==> src/rtl/wresp_chan_slv_pkg.sv <==
// -----------------------------------------------------------------------------
// wresp_chan_slv_pkg
//   Shared definitions for the write-response channel blocks.
//   - WRESP_ID_W : default transaction ID width, shared with the master-side
//                  response manager so both ends agree on bid width.
//   - WRESP_SIDLE / WRESP_SRESP : response FSM state encodings.
//   Optional feature macro used by the top: WRESP_TMO_EN.
// -----------------------------------------------------------------------------
package wresp_chan_slv_pkg;

    localparam int WRESP_ID_W = 4;

    typedef logic [0:0] wresp_state_t;

    localparam logic [0:0] WRESP_SIDLE = 1'b0;  // no response presented
    localparam logic [0:0] WRESP_SRESP = 1'b1;  // bvalid asserted

endpackage : wresp_chan_slv_pkg

==> src/rtl/wresp_chan_slv_if.sv <==
// -----------------------------------------------------------------------------
// wresp_chan_slv_if
//   Bundles the write-completion input group and the B channel.
//   Ports of the modports:
//     slave  (responder)  : in  wd_done, wd_id, wd_ok, bready
//                           out bvalid, bid, bcomp
//     master (environment): the mirror image.
//   Handshake: a response transfers on a rising clk edge where bvalid and
//   bready are both 1. Once bvalid is 1 it stays 1, with bid/bcomp stable,
//   until that transfer happens; bready may toggle freely and does not
//   depend on bvalid.
// -----------------------------------------------------------------------------
interface wresp_chan_slv_if
    import wresp_chan_slv_pkg::*;
#(
    parameter int ID_W = WRESP_ID_W
);
    logic            wd_done;
    logic [ID_W-1:0] wd_id;
    logic            wd_ok;
    logic            bvalid;
    logic            bready;
    logic [ID_W-1:0] bid;
    logic            bcomp;

    modport slave (
        input  wd_done, wd_id, wd_ok, bready,
        output bvalid, bid, bcomp
    );

    modport master (
        output wd_done, wd_id, wd_ok, bready,
        input  bvalid, bid, bcomp
    );
endinterface : wresp_chan_slv_if

==> src/rtl/wresp_chan_slv_fifo.sv <==
// -----------------------------------------------------------------------------
// wresp_fifo
//   Generic synchronous FIFO, DEPTH entries of W bits, async active-high reset.
//   Ports:
//     clk, rst        clock / asynchronous reset
//     push, push_data write request (ignored while full)
//     pop             read request (ignored while empty)
//     head_data       entry at the read pointer (show-ahead)
//     full, empty     derived from the registered entry count
//     count           registered entry count, 0..DEPTH
//   DEPTH must be a power of two so the pointers wrap naturally.
// -----------------------------------------------------------------------------
module wresp_fifo #(
    parameter  int DEPTH = 4,
    parameter  int W     = 5,
    localparam int PW    = $clog2(DEPTH),
    localparam int CW    = $clog2(DEPTH + 1)
) (
    input  logic          clk,
    input  logic          rst,
    input  logic          push,
    input  logic [W-1:0]  push_data,
    input  logic          pop,
    output logic [W-1:0]  head_data,
    output logic          full,
    output logic          empty,
    output logic [CW-1:0] count
);

    localparam logic [CW-1:0] FULL_CNT = CW'(DEPTH);

    logic [W-1:0]  mem_q [DEPTH];
    logic [PW-1:0] wr_ptr_q, wr_ptr_d;
    logic [PW-1:0] rd_ptr_q, rd_ptr_d;
    logic [CW-1:0] count_q, count_d;
    logic          push_ok;
    logic          pop_ok;

    assign full      = (count_q == FULL_CNT);
    assign empty     = (count_q == '0);
    assign count     = count_q;
    assign head_data = mem_q[rd_ptr_q];

    // Full is judged on the registered count, so a push while full is
    // dropped even if a pop frees a slot in the same cycle.
    assign push_ok = push && !full;
    assign pop_ok  = pop && !empty;

    always_comb begin
        wr_ptr_d = wr_ptr_q;
        rd_ptr_d = rd_ptr_q;
        count_d  = count_q;
        if (push_ok) begin
            wr_ptr_d = wr_ptr_q + PW'(1);
        end
        if (pop_ok) begin
            rd_ptr_d = rd_ptr_q + PW'(1);
        end
        case ({push_ok, pop_ok})
            2'b10:   count_d = count_q + CW'(1);
            2'b01:   count_d = count_q - CW'(1);
            default: count_d = count_q;
        endcase
    end

    always_ff @(posedge clk or posedge rst) begin
        if (rst) begin
            wr_ptr_q <= '0;
            rd_ptr_q <= '0;
            count_q  <= '0;
        end else begin
            wr_ptr_q <= wr_ptr_d;
            rd_ptr_q <= rd_ptr_d;
            count_q  <= count_d;
        end
    end

    // Storage needs no reset: only entries between the pointers are read.
    always_ff @(posedge clk) begin
        if (push_ok) begin
            mem_q[wr_ptr_q] <= push_data;
        end
    end

endmodule : wresp_fifo

==> src/rtl/wresp_chan_slv.sv <==
// -----------------------------------------------------------------------------
// wresp_chan_slv
//   Responder end of the write response (B) channel. Queues {id, ok}
//   completion events from the local write data path and presents them,
//   in completion order, as bvalid/bid/bcomp, one per bready handshake.
//   Ports:
//     clk, rst     clock, asynchronous active-high reset
//     bus          wresp_chan_slv_if.slave: wd_done/wd_id/wd_ok in,
//                  bvalid/bid/bcomp out, bready in
//     wresp_full   pending FIFO full; upstream must hold off wd_done
//     pend_cnt     entries in the FIFO (output register not counted)
//     wresp_ovf    sticky: wd_done arrived while full (event dropped)
//     wresp_tmo    sticky bvalid-stall timeout, 0 unless WRESP_TMO_EN
//     state_dbg    current response FSM state
//   Optional feature macro: WRESP_TMO_EN (stall timeout counter).
//   Capacity is DEPTH+1 responses: DEPTH in the FIFO plus the output register.
// -----------------------------------------------------------------------------
module wresp_chan_slv
    import wresp_chan_slv_pkg::*;
#(
    parameter  int ID_W    = WRESP_ID_W,
    parameter  int DEPTH   = 4,
    parameter  int TMO_CYC = 255,
    localparam int CW      = $clog2(DEPTH + 1)
) (
    input  logic                 clk,
    input  logic                 rst,
    wresp_chan_slv_if.slave      bus,
    output logic                 wresp_full,
    output logic [CW-1:0]        pend_cnt,
    output logic                 wresp_ovf,
    output logic                 wresp_tmo,
    output wresp_state_t         state_dbg
);

    logic [0:0]      state_q, state_d;
    logic            bvalid_q, bvalid_d;
    logic [ID_W-1:0] bid_q, bid_d;
    logic            bcomp_q, bcomp_d;
    logic            ovf_q, ovf_d;

    logic            fifo_pop;
    logic [ID_W:0]   fifo_head;
    logic            fifo_full;
    logic            fifo_empty;
    logic [CW-1:0]   fifo_count;

    wresp_fifo #(
        .DEPTH (DEPTH),
        .W     (ID_W + 1)
    ) u_fifo (
        .clk       (clk),
        .rst       (rst),
        .push      (bus.wd_done),
        .push_data ({bus.wd_id, bus.wd_ok}),
        .pop       (fifo_pop),
        .head_data (fifo_head),
        .full      (fifo_full),
        .empty     (fifo_empty),
        .count     (fifo_count)
    );

    // Response FSM. The output register is refilled straight from the FIFO
    // head on the handshake edge, so a non-empty FIFO drains with no bubble.
    always_comb begin
        state_d  = state_q;
        bvalid_d = bvalid_q;
        bid_d    = bid_q;
        bcomp_d  = bcomp_q;
        fifo_pop = 1'b0;
        case (state_q)
            WRESP_SIDLE: begin
                if (!fifo_empty) begin
                    {bid_d, bcomp_d} = fifo_head;
                    fifo_pop         = 1'b1;
                    bvalid_d         = 1'b1;
                    state_d          = WRESP_SRESP;
                end
            end
            WRESP_SRESP: begin
                if (bus.bready) begin
                    if (!fifo_empty) begin
                        {bid_d, bcomp_d} = fifo_head;
                        fifo_pop         = 1'b1;
                    end else begin
                        // bid/bcomp keep their last value; only bvalid drops.
                        bvalid_d = 1'b0;
                        state_d  = WRESP_SIDLE;
                    end
                end
            end
            default: begin
                bvalid_d = 1'b0;
                state_d  = WRESP_SIDLE;
            end
        endcase
    end

    assign ovf_d = ovf_q | (bus.wd_done & fifo_full);

    always_ff @(posedge clk or posedge rst) begin
        if (rst) begin
            state_q  <= WRESP_SIDLE;
            bvalid_q <= 1'b0;
            bid_q    <= '0;
            bcomp_q  <= 1'b0;
            ovf_q    <= 1'b0;
        end else begin
            state_q  <= state_d;
            bvalid_q <= bvalid_d;
            bid_q    <= bid_d;
            bcomp_q  <= bcomp_d;
            ovf_q    <= ovf_d;
        end
    end

`ifdef WRESP_TMO_EN
    localparam int            TW      = $clog2(TMO_CYC + 1);
    localparam logic [TW-1:0] TMO_MAX = TW'(TMO_CYC);

    logic [TW-1:0] tmo_cnt_q, tmo_cnt_d;
    logic          tmo_q, tmo_d;

    // Counts stalled cycles of the current response; any handshake or an
    // idle cycle restarts it. Saturates so it can never wrap back to 0.
    always_comb begin
        tmo_cnt_d = '0;
        if (bvalid_q && !bus.bready) begin
            tmo_cnt_d = (tmo_cnt_q == TMO_MAX) ? tmo_cnt_q : tmo_cnt_q + TW'(1);
        end
        tmo_d = tmo_q | (tmo_cnt_d == TMO_MAX);
    end

    always_ff @(posedge clk or posedge rst) begin
        if (rst) begin
            tmo_cnt_q <= '0;
            tmo_q     <= 1'b0;
        end else begin
            tmo_cnt_q <= tmo_cnt_d;
            tmo_q     <= tmo_d;
        end
    end

    assign wresp_tmo = tmo_q;
`else
    logic unused_tmo_cfg;
    assign unused_tmo_cfg = (TMO_CYC == 0);
    assign wresp_tmo      = 1'b0;
`endif

    assign bus.bvalid = bvalid_q;
    assign bus.bid    = bid_q;
    assign bus.bcomp  = bcomp_q;
    assign wresp_full = fifo_full;
    assign pend_cnt   = fifo_count;
    assign wresp_ovf  = ovf_q;
    assign state_dbg  = state_q;

endmodule : wresp_chan_slv

==> src/flat_wrapper.sv <==
// flat-port wrapper written by rule: the top's interface ports become plain ports
module wresp_chan_slv_flat import wresp_chan_slv_pkg::*;
#(
    parameter  int ID_W    = WRESP_ID_W,
    parameter  int DEPTH   = 4,
    parameter  int TMO_CYC = 255,
    localparam int CW      = $clog2(DEPTH + 1)
)
  (clk, rst, wresp_full, pend_cnt, wresp_ovf, wresp_tmo, state_dbg, bus_wd_done, bus_wd_id, bus_wd_ok, bus_bready, bus_bvalid, bus_bid, bus_bcomp);
  wresp_chan_slv_if #(.ID_W(ID_W)) bus_i ();
  input  logic clk;
  input  logic rst;
  output logic wresp_full;
  output logic [CW-1:0] pend_cnt;
  output logic wresp_ovf;
  output logic wresp_tmo;
  output wresp_state_t state_dbg;
  input wire logic [$bits(bus_i.wd_done)-1:0] bus_wd_done;
  input wire logic [$bits(bus_i.wd_id)-1:0] bus_wd_id;
  input wire logic [$bits(bus_i.wd_ok)-1:0] bus_wd_ok;
  input wire logic [$bits(bus_i.bready)-1:0] bus_bready;
  output wire logic [$bits(bus_i.bvalid)-1:0] bus_bvalid;
  output wire logic [$bits(bus_i.bid)-1:0] bus_bid;
  output wire logic [$bits(bus_i.bcomp)-1:0] bus_bcomp;
  assign bus_i.wd_done = bus_wd_done;
  assign bus_i.wd_id = bus_wd_id;
  assign bus_i.wd_ok = bus_wd_ok;
  assign bus_i.bready = bus_bready;
  assign bus_bvalid = bus_i.bvalid;
  assign bus_bid = bus_i.bid;
  assign bus_bcomp = bus_i.bcomp;
  wresp_chan_slv #(.ID_W(ID_W), .DEPTH(DEPTH), .TMO_CYC(TMO_CYC)) u_core (.clk(clk), .rst(rst), .bus(bus_i), .wresp_full(wresp_full), .pend_cnt(pend_cnt), .wresp_ovf(wresp_ovf), .wresp_tmo(wresp_tmo), .state_dbg(state_dbg));
endmodule
==> config.mk <==
export PLATFORM = asap7
export DESIGN_NAME = wresp_chan_slv_flat
export DESIGN_NICKNAME = d
export VERILOG_FILES = /design/src/rtl/wresp_chan_slv_pkg.sv /design/src/rtl/wresp_chan_slv_if.sv /design/src/rtl/wresp_chan_slv_fifo.sv /design/src/rtl/wresp_chan_slv.sv /design/src/flat_wrapper.sv
export SDC_FILE = /design/constraint.sdc
export NUM_CORES = 1
export LEC_CHECK = 0
export ABC_CLOCK_PERIOD_IN_PS = 428
export BUFFER_PORTS_ARGS = -buffer_cell BUFx3_ASAP7_75t_R
export CORE_UTILIZATION = 57
export CORNER = WC
export DETAILED_ROUTE_END_ITERATION = 8
export PLACE_DENSITY = 0.8
export SLEW_MARGIN = 30
export SYNTH_ARGS = -nofsm -noshare
export SYNTH_HDL_FRONTEND = slang
export SYNTH_SLANG_ARGS = --single-unit
export TNS_END_PERCENT = 30
==> constraint.sdc <==
# times in ps, capacitances in fF
create_clock -name clk -period 428 [get_ports clk]
set_input_delay 85.6 -clock clk [delete_from_list [all_inputs] [get_ports clk]]
set_output_delay 85.6 -clock clk [all_outputs]
set_load 1 [all_outputs]
== Word level (Yosys, flattened, before mapping) ==
Memories as Yosys holds them, arrays and structs flattened.
Cells that the tools add are included.
Storage, ports and cells
  memories kept: 1
  output and inout port bits: 13
  memory bits (writable): 20
  register bits: 15
Memory list
  u_core.u_fifo.mem_q: depth 4, bits a word 5, read ports 1, clocked after Yosys merged registers in 0, write ports 1, line wresp_chan_slv_fifo.sv:32  | logic [W-1:0] mem_q [DEPTH];
Operators by class
  reduce and logical (&&, ||, !) cells: 7
  muxes and demuxes: 18
  bitwise gates (word level): 3
  eq/ne operators: 6
  add/sub/neg operators: 4
Operator list (number)
  1-bit two-way mux: 10
  4-bit two-way mux: 2
  1-bit case mux with 2 select lines: 4
  4-bit case mux with 2 select lines: 1
  2-bit inequality test (second input constant): 3
  3-bit case mux with 2 select lines: 1
  2-bit by 1-bit adder with 2-bit output (second input constant): 2
  3-bit by 1-bit adder with 3-bit output (second input constant): 1
  3-bit equality test (second input constant): 1
  3-bit zero test: 1
  3-bit AND reduction: 1
  3-bit by 1-bit subtractor with 3-bit output (second input constant): 1
  2-bit by 1-bit equality test with 1-bit output (second input constant): 1
  2-bit equality test (second input constant): 1
  1-bit logical AND: 2
  1-bit zero test: 2
  2-bit nonzero test: 1
  1-bit AND: 1
  1-bit NOT: 1
  1-bit OR: 1

== Depth between registers and ports, before layout ==
  depth in word-level cells: 7
  gate-level depth with buffers: 6
  depth with buffers taken out: 4

== By module ==
Synthesis repeated with hierarchy kept, for this count alone.
Unflattened totals
  cells, all modules: 190
  area, all modules: 25.500 um^2
By module, submodules not included
  wresp_fifo: instances 1, seq. area each 8.486 um^2, cells an instance 153, area each 20.120 um^2
  wresp_chan_slv: instances 1, seq. area each 3.033 um^2, cells an instance 37, area each 5.380 um^2

== Worst setup path after synthesis ==
No wires, ideal clock.
  kind: reg-to-reg
  from: register u_core.u_fifo.count_q[0] (netlist: u_core.u_fifo.count[0])
  to: memory u_core.u_fifo.mem_q[1][3]
  clock period less this slack: 322.4 ps
  stages on the path, launching flop included: 5
  slack: 105.6 ps
  data arrival time: 293.9 ps
  buffers on the path: 0
  library setup time: 28.4 ps
  cells stage by stage: DFFASRHQNx1 NAND2x2 OA211x2 AO21x1 OA21x2
Between the ends
  word-level cells in the longest chain between the ends: 5
Ends and longest elaborated chain
  from (decl): line wresp_chan_slv_fifo.sv:35  | logic [CW-1:0] count_q, count_d;
  from (signal assigned): line wresp_chan_slv_fifo.sv:74  | count_q <= count_d;
  3-bit equality test: line wresp_chan_slv_fifo.sv:39  | assign full = (count_q == FULL_CNT);
  1-bit zero test: line wresp_chan_slv_fifo.sv:46  | assign push_ok = push && !full;
  1-bit logical AND: line wresp_chan_slv_fifo.sv:46
  1-bit two-way mux: line wresp_chan_slv_fifo.sv:80  | if (push_ok) begin
  1-bit two-way mux (not written as such): line wresp_chan_slv_fifo.sv:81  | mem_q[wr_ptr_q] <= push_data;
  to (decl): line wresp_chan_slv_fifo.sv:32
No other way between the ends.

== Worst setup path in the final report ==
  from: register u_core.u_fifo.count_q[1] (netlist: u_core.u_fifo.count[1])
  to: output wresp_full
Between the ends
  word-level cells in the longest chain between the ends: 1
Ends and longest elaborated chain
  3-bit equality test: line wresp_chan_slv_fifo.sv:39
  to (decl): line flat_wrapper.sv:13  | output logic wresp_full;
No other way between the ends.

==> flow_results.org <==
** Detailed routing
- Wl on M2 :: 164 um
- The detailed router finished its first iteration with 30 violations.
- For this run, design rule violations remaining after detail routing come to 0.
- M4 WL :: 32 um
- For this block, the routed nets add up to 401 um of wire.
- DR pass1 iterations :: 3
- M3 wire len :: 189 um
- Via Count :: 1,631
- Count of antenna-violating nets left after detailed routing :: 0
- Dividing the detail-routed wire length by the instance count gives 1.50 um.
- After detailed routing, the number of vias per cell comes to 6.11.

** Worst setup path
- The worst setup path is of the flip-flop to output port kind.
- Required @ worst endpoint :: 342 ps
- The most critical setup path has its endpoint at wresp_full.
- Worst reg-to-reg setup slack :: 72 ps
- The startpoint identified for the worst register-to-register timing path is u_core.u_fifo.count[0]$_DFFE_PP0P_.
- The worst register-to-register path ends at u_core.bus.bid[2]$_DFFE_PP0P_.
- The worst register-to-register path has a depth of 5.
- Category of the worst setup path capture point :: output port
- Launching instance or port of the critical path :: u_core.u_fifo.count[1]$_DFFE_PP0P_
- Of all nets on the critical path, the largest fanout is 8.
- Worst setup SP type :: flip-flop
- CP Data Arrival Time :: 328 ps

** Logic synthesis
- Complex-gate fraction of the synthesized area :: 19.6%
- The synthesized netlist devotes 0% of its cell area to adder and majority cells.
- After synthesis, the largest family of logic cells by area is simple AND/OR/NAND/NOR gates.
- Yosys cell types :: 27
- Flip-flop and latch count after synthesis :: 35
- For this run, the leading register cell type out of synthesis is DFFHQNx1_ASAP7_75t_R.
- In this run the cell area of the synthesized design comes to 24.5 sq um.
- Number of warnings printed during yosys synthesis :: 1
- Yosys instantiated no cell more often than INVx1_ASAP7_75t_R.
- Cell type contributing the most total cell area after synthesis :: DFFHQNx1_ASAP7_75t_R
- Biggest area contributors in the synthesized netlist :: DFFHQNx1_ASAP7_75t_R (24%), DFFASRHQNx1_ASAP7_75t_R (23%), OA211x2_ASAP7_75t_R (6.7%)
- Synthesized netlist cell count :: 184
- The synthesized design devotes to its leading area cell type 23.8% of total area.
- Simple-gate share of the synthesized area :: 20.1%
- Sequential cells were found to cover 47.1% of the synthesized design area.
- Post-Syn Area per Cell :: 0.133 sq um
- Parity-gate share of the synthesized area counting xor and xnor cells :: 3.28%
- Of all flip-flops after synthesis, the portion carrying an async set or reset was 42.9%.
- Top cells by count, synth :: INVx1_ASAP7_75t_R (31), DFFHQNx1_ASAP7_75t_R (20), AO21x1_ASAP7_75t_R (18)

** Power
- Sequential fraction of design power :: 42.9%
- Switching power summed over all nets :: 0.141 mW
- Combinational Power Share :: 47.2%
- Leak pwr :: 270 nW
- VDD sags by at most 4.71 mV.
- Cell internal power was estimated by the tool at 0.263 mW.
- Power Density :: 14,400 nW/um^2
- Net switching is 34.9% of the power.
- The clock network burns 9.9% of the power.

** Placement
- Summing all placed instances gives a cell area of 27.3 sq um.
- Count of input and output buffers :: 20
- The congestion estimate from routability-driven global placement came to 0.511.
- Detailed Place HPWL :: 304 um

** Timing
- Static timing analysis puts the maximum clock frequency at 2420 MHz.
- The worst path uses 96.6% of the clock period.
- Final critical path time including I/O delays and setup :: 413 ps
- For the pin with the worst max-slew slack, the measured transition is 193 ps.
- Final-report hold violation count :: 0
- Between clock sinks in the finished design, the worst skew comes to 8.34 ps.
- The tightest hold path in the finished design has a slack of 31.1 ps.
- Final number of max-transition violations :: 0
- Setup violations remaining at the end of the flow were counted as 0.
- Rel. slew slack :: 39.8%
- Final sum of negative setup slack :: 0 ps

** Flow run
- The tool flagged a number of max-cap violations equal to 0.

** Final layout
- The layout has 216 filler cells.
- Compared with the post-synthesis result, the final layout area differs by 14.7%.
- Fraction of layout cells with a size suffix above 1 :: 30.8%
- The repair_antennas step left the layout with diodes totalling 0.
- Design area :: 28.1 sq um
- The final layout contains 229 nets.

** GRT
- The first global-routing pass estimated 665 um of wire.
- Entering global routing, the biggest net connects 22 pins.
- After global routing the overflow that remains totals 0.
- Overall Global Routing Usage :: 7.09%
- Vias in the first global route :: 1,470

** Clock network
- Skew-Pair Late Insertion Delay :: 79 ps
- Clock tree from TritonCTS :: built
- Num CTS Buffers :: 5
- Once the clock tree was built, the resizer swapped 0 gates to a different size.
- Clock-pin transition on the worst setup and hold timing paths :: 59 ps
- After clock tree synthesis, the flow added hold-fix buffers numbering 0.
- Number of levels the H-tree was split into :: 2
- For this design, the sink count on the clock tree is 35.
- Counting along the longest clock path gives a buffer depth of 2.
- Clock root cell :: BUFx2_ASAP7_75t_R

** Run status
- Status :: completed

** Floorplanning
- In this run the standard cell core region covers 40.2 sq um.
- Floorplan row count :: 23
- The floorplan step defined a die boundary enclosing 73.1 sq um.
- Initial Util :: 60.8%
- Die width :: 8.55 um
- 22 I/O pins were placed.
- In this run the vertical extent of the chip is 8.55 um.

** Min path
- Tightest Hold Check Type :: input pin to flip-flop
## flip-flops by register name, indices dropped and copies added (netlist names)
signal and cells:
u_core.u_fifo.mem_q 20, u_core.bus.bid 4, u_core.u_fifo.count 3, u_core.u_fifo.rd_ptr_q 2
u_core.u_fifo.wr_ptr_q 2, u_core.bus.bcomp 1, u_core.bus.bvalid 1, u_core.state_dbg 1
u_core.wresp_ovf 1
## power groups by stage
stage	Sequential (mW)	Clock, mW	Combinational [mW]
6_report	0.174	0.0402	0.191
5_1_grt	0.176	0.0425	0.201
4_1_cts	0.174	0.0407	0.190
3_5_place_dp	0.179	0	0.186
3_3_place_gp	0.178	0	0.183
2_1_floorplan	0.170	0	0.168
## layout make-up
| class | instances | area (sq um) | area share, % |
|---|---|---|---|
| clock inverters | 3 | 0.248 | 0.883 |
| clock buffers | 5 | 0.365 | 1.30 |
| repair buffers | 23 | 1.97 | 7.01 |
| inverters | 32 | 1.41 | 5.04 |
| flip-flops and latches | 35 | 11.5 | 41.0 |
| multi-input cells | 107 | 10.5 | 37.5 |
| well taps | 46 | 1.34 | 4.78 |
| tie cells | 16 | 0.700 | 2.49 |
## worst min path at each step
| stage | start | to | slack [ps] | depth (start not counted) |
|---|---|---|---|---|
| 6_report | bus_wd_id[0] | u_core.u_fifo.mem_q[3][1]$_DFFE_PP_ | 31 | 2 |
| 5_1_grt | bus_wd_id[0] | u_core.u_fifo.mem_q[3][1]$_DFFE_PP_ | 26 | 2 |
| 4_1_cts | bus_wd_id[0] | u_core.u_fifo.mem_q[3][1]$_DFFE_PP_ | 30 | 2 |
| 3_5_place_dp | u_core.bus.bvalid$_DFFE_PP0P_ | u_core.bus.bvalid$_DFFE_PP0P_ | 92 | 1 |
| 3_3_place_gp | u_core.bus.bvalid$_DFFE_PP0P_ | u_core.bus.bvalid$_DFFE_PP0P_ | 90 | 1 |
| 2_1_floorplan | u_core.bus.bvalid$_DFFE_PP0P_ | u_core.bus.bvalid$_DFFE_PP0P_ | 87 | 1 |
## cell families after synthesis
group                     after synthesis
xor gates and xnor gates                5
DFF                                    35
other                                   2
AOI/OAI and AO/OA                      47
buffers and inverters                  40
and+or+nand+nor                        55
## layout by cell type, fill, tap and decap left out, types with 2 or more instances in the layout
master                   netlist  final
AND2x2_ASAP7_75t_R             2      2
AND3x1_ASAP7_75t_R            11     11
AO21x1_ASAP7_75t_R            18     18
AO21x2_ASAP7_75t_R             5      5
BUFx2_ASAP7_75t_R              2      8
BUFx3_ASAP7_75t_R              1     20
DFFASRHQNx1_ASAP7_75t_R       15     15
DFFHQNx1_ASAP7_75t_R          20     20
INVx1_ASAP7_75t_R             31     31
INVx3_ASAP7_75t_R              0      2
NAND2x1_ASAP7_75t_R           12     12
NOR2x1_ASAP7_75t_R            15     15
OA211x2_ASAP7_75t_R           14     14
OA21x2_ASAP7_75t_R             8      8
OR3x1_ASAP7_75t_R             10     10
OR4x1_ASAP7_75t_R              2      2
TIEHIx1_ASAP7_75t_R            1     15
XNOR2x2_ASAP7_75t_R            4      4
## per-layer routing
layer  part of all wire, %  GRT usage [%]  vias up
M7                       0              0        -
M6                       0              0        0
M5                     3.5           3.21        0
M4                     8.0           2.08       19
M3                      47           13.2       79
M2                      41           16.3      879
M1                       -              -      654
## per-stage QoR
step	setup WS, ps	instances	power [mW]	utilization, %
after floorplan	106	198	0.339	-
after global placement	88.1	257	0.361	67.9
after detailed placement	84.1	257	0.365	67.9
after CTS	8.89	266	0.404	69.6
after global routing	-1.79	267	0.420	69.7
final	14.5	267	0.405	69.7
## worst max-delay path, cell delays in order, from the launching register on
cell	delay, ps
DFFASRHQNx1_ASAP7_75t_R	131
NAND2x2_ASAP7_75t_R	50
NOR2x1_ASAP7_75t_R	29
BUFx3_ASAP7_75t_R	37
## repair_timing
item,in CTS,in global routing
setup buffers,1,1
gates cloned,0,0
setup endpoints to repair,1,1
hold endpoints to repair,0,0
No activity file was read; power rests on OpenSTA's default activity.
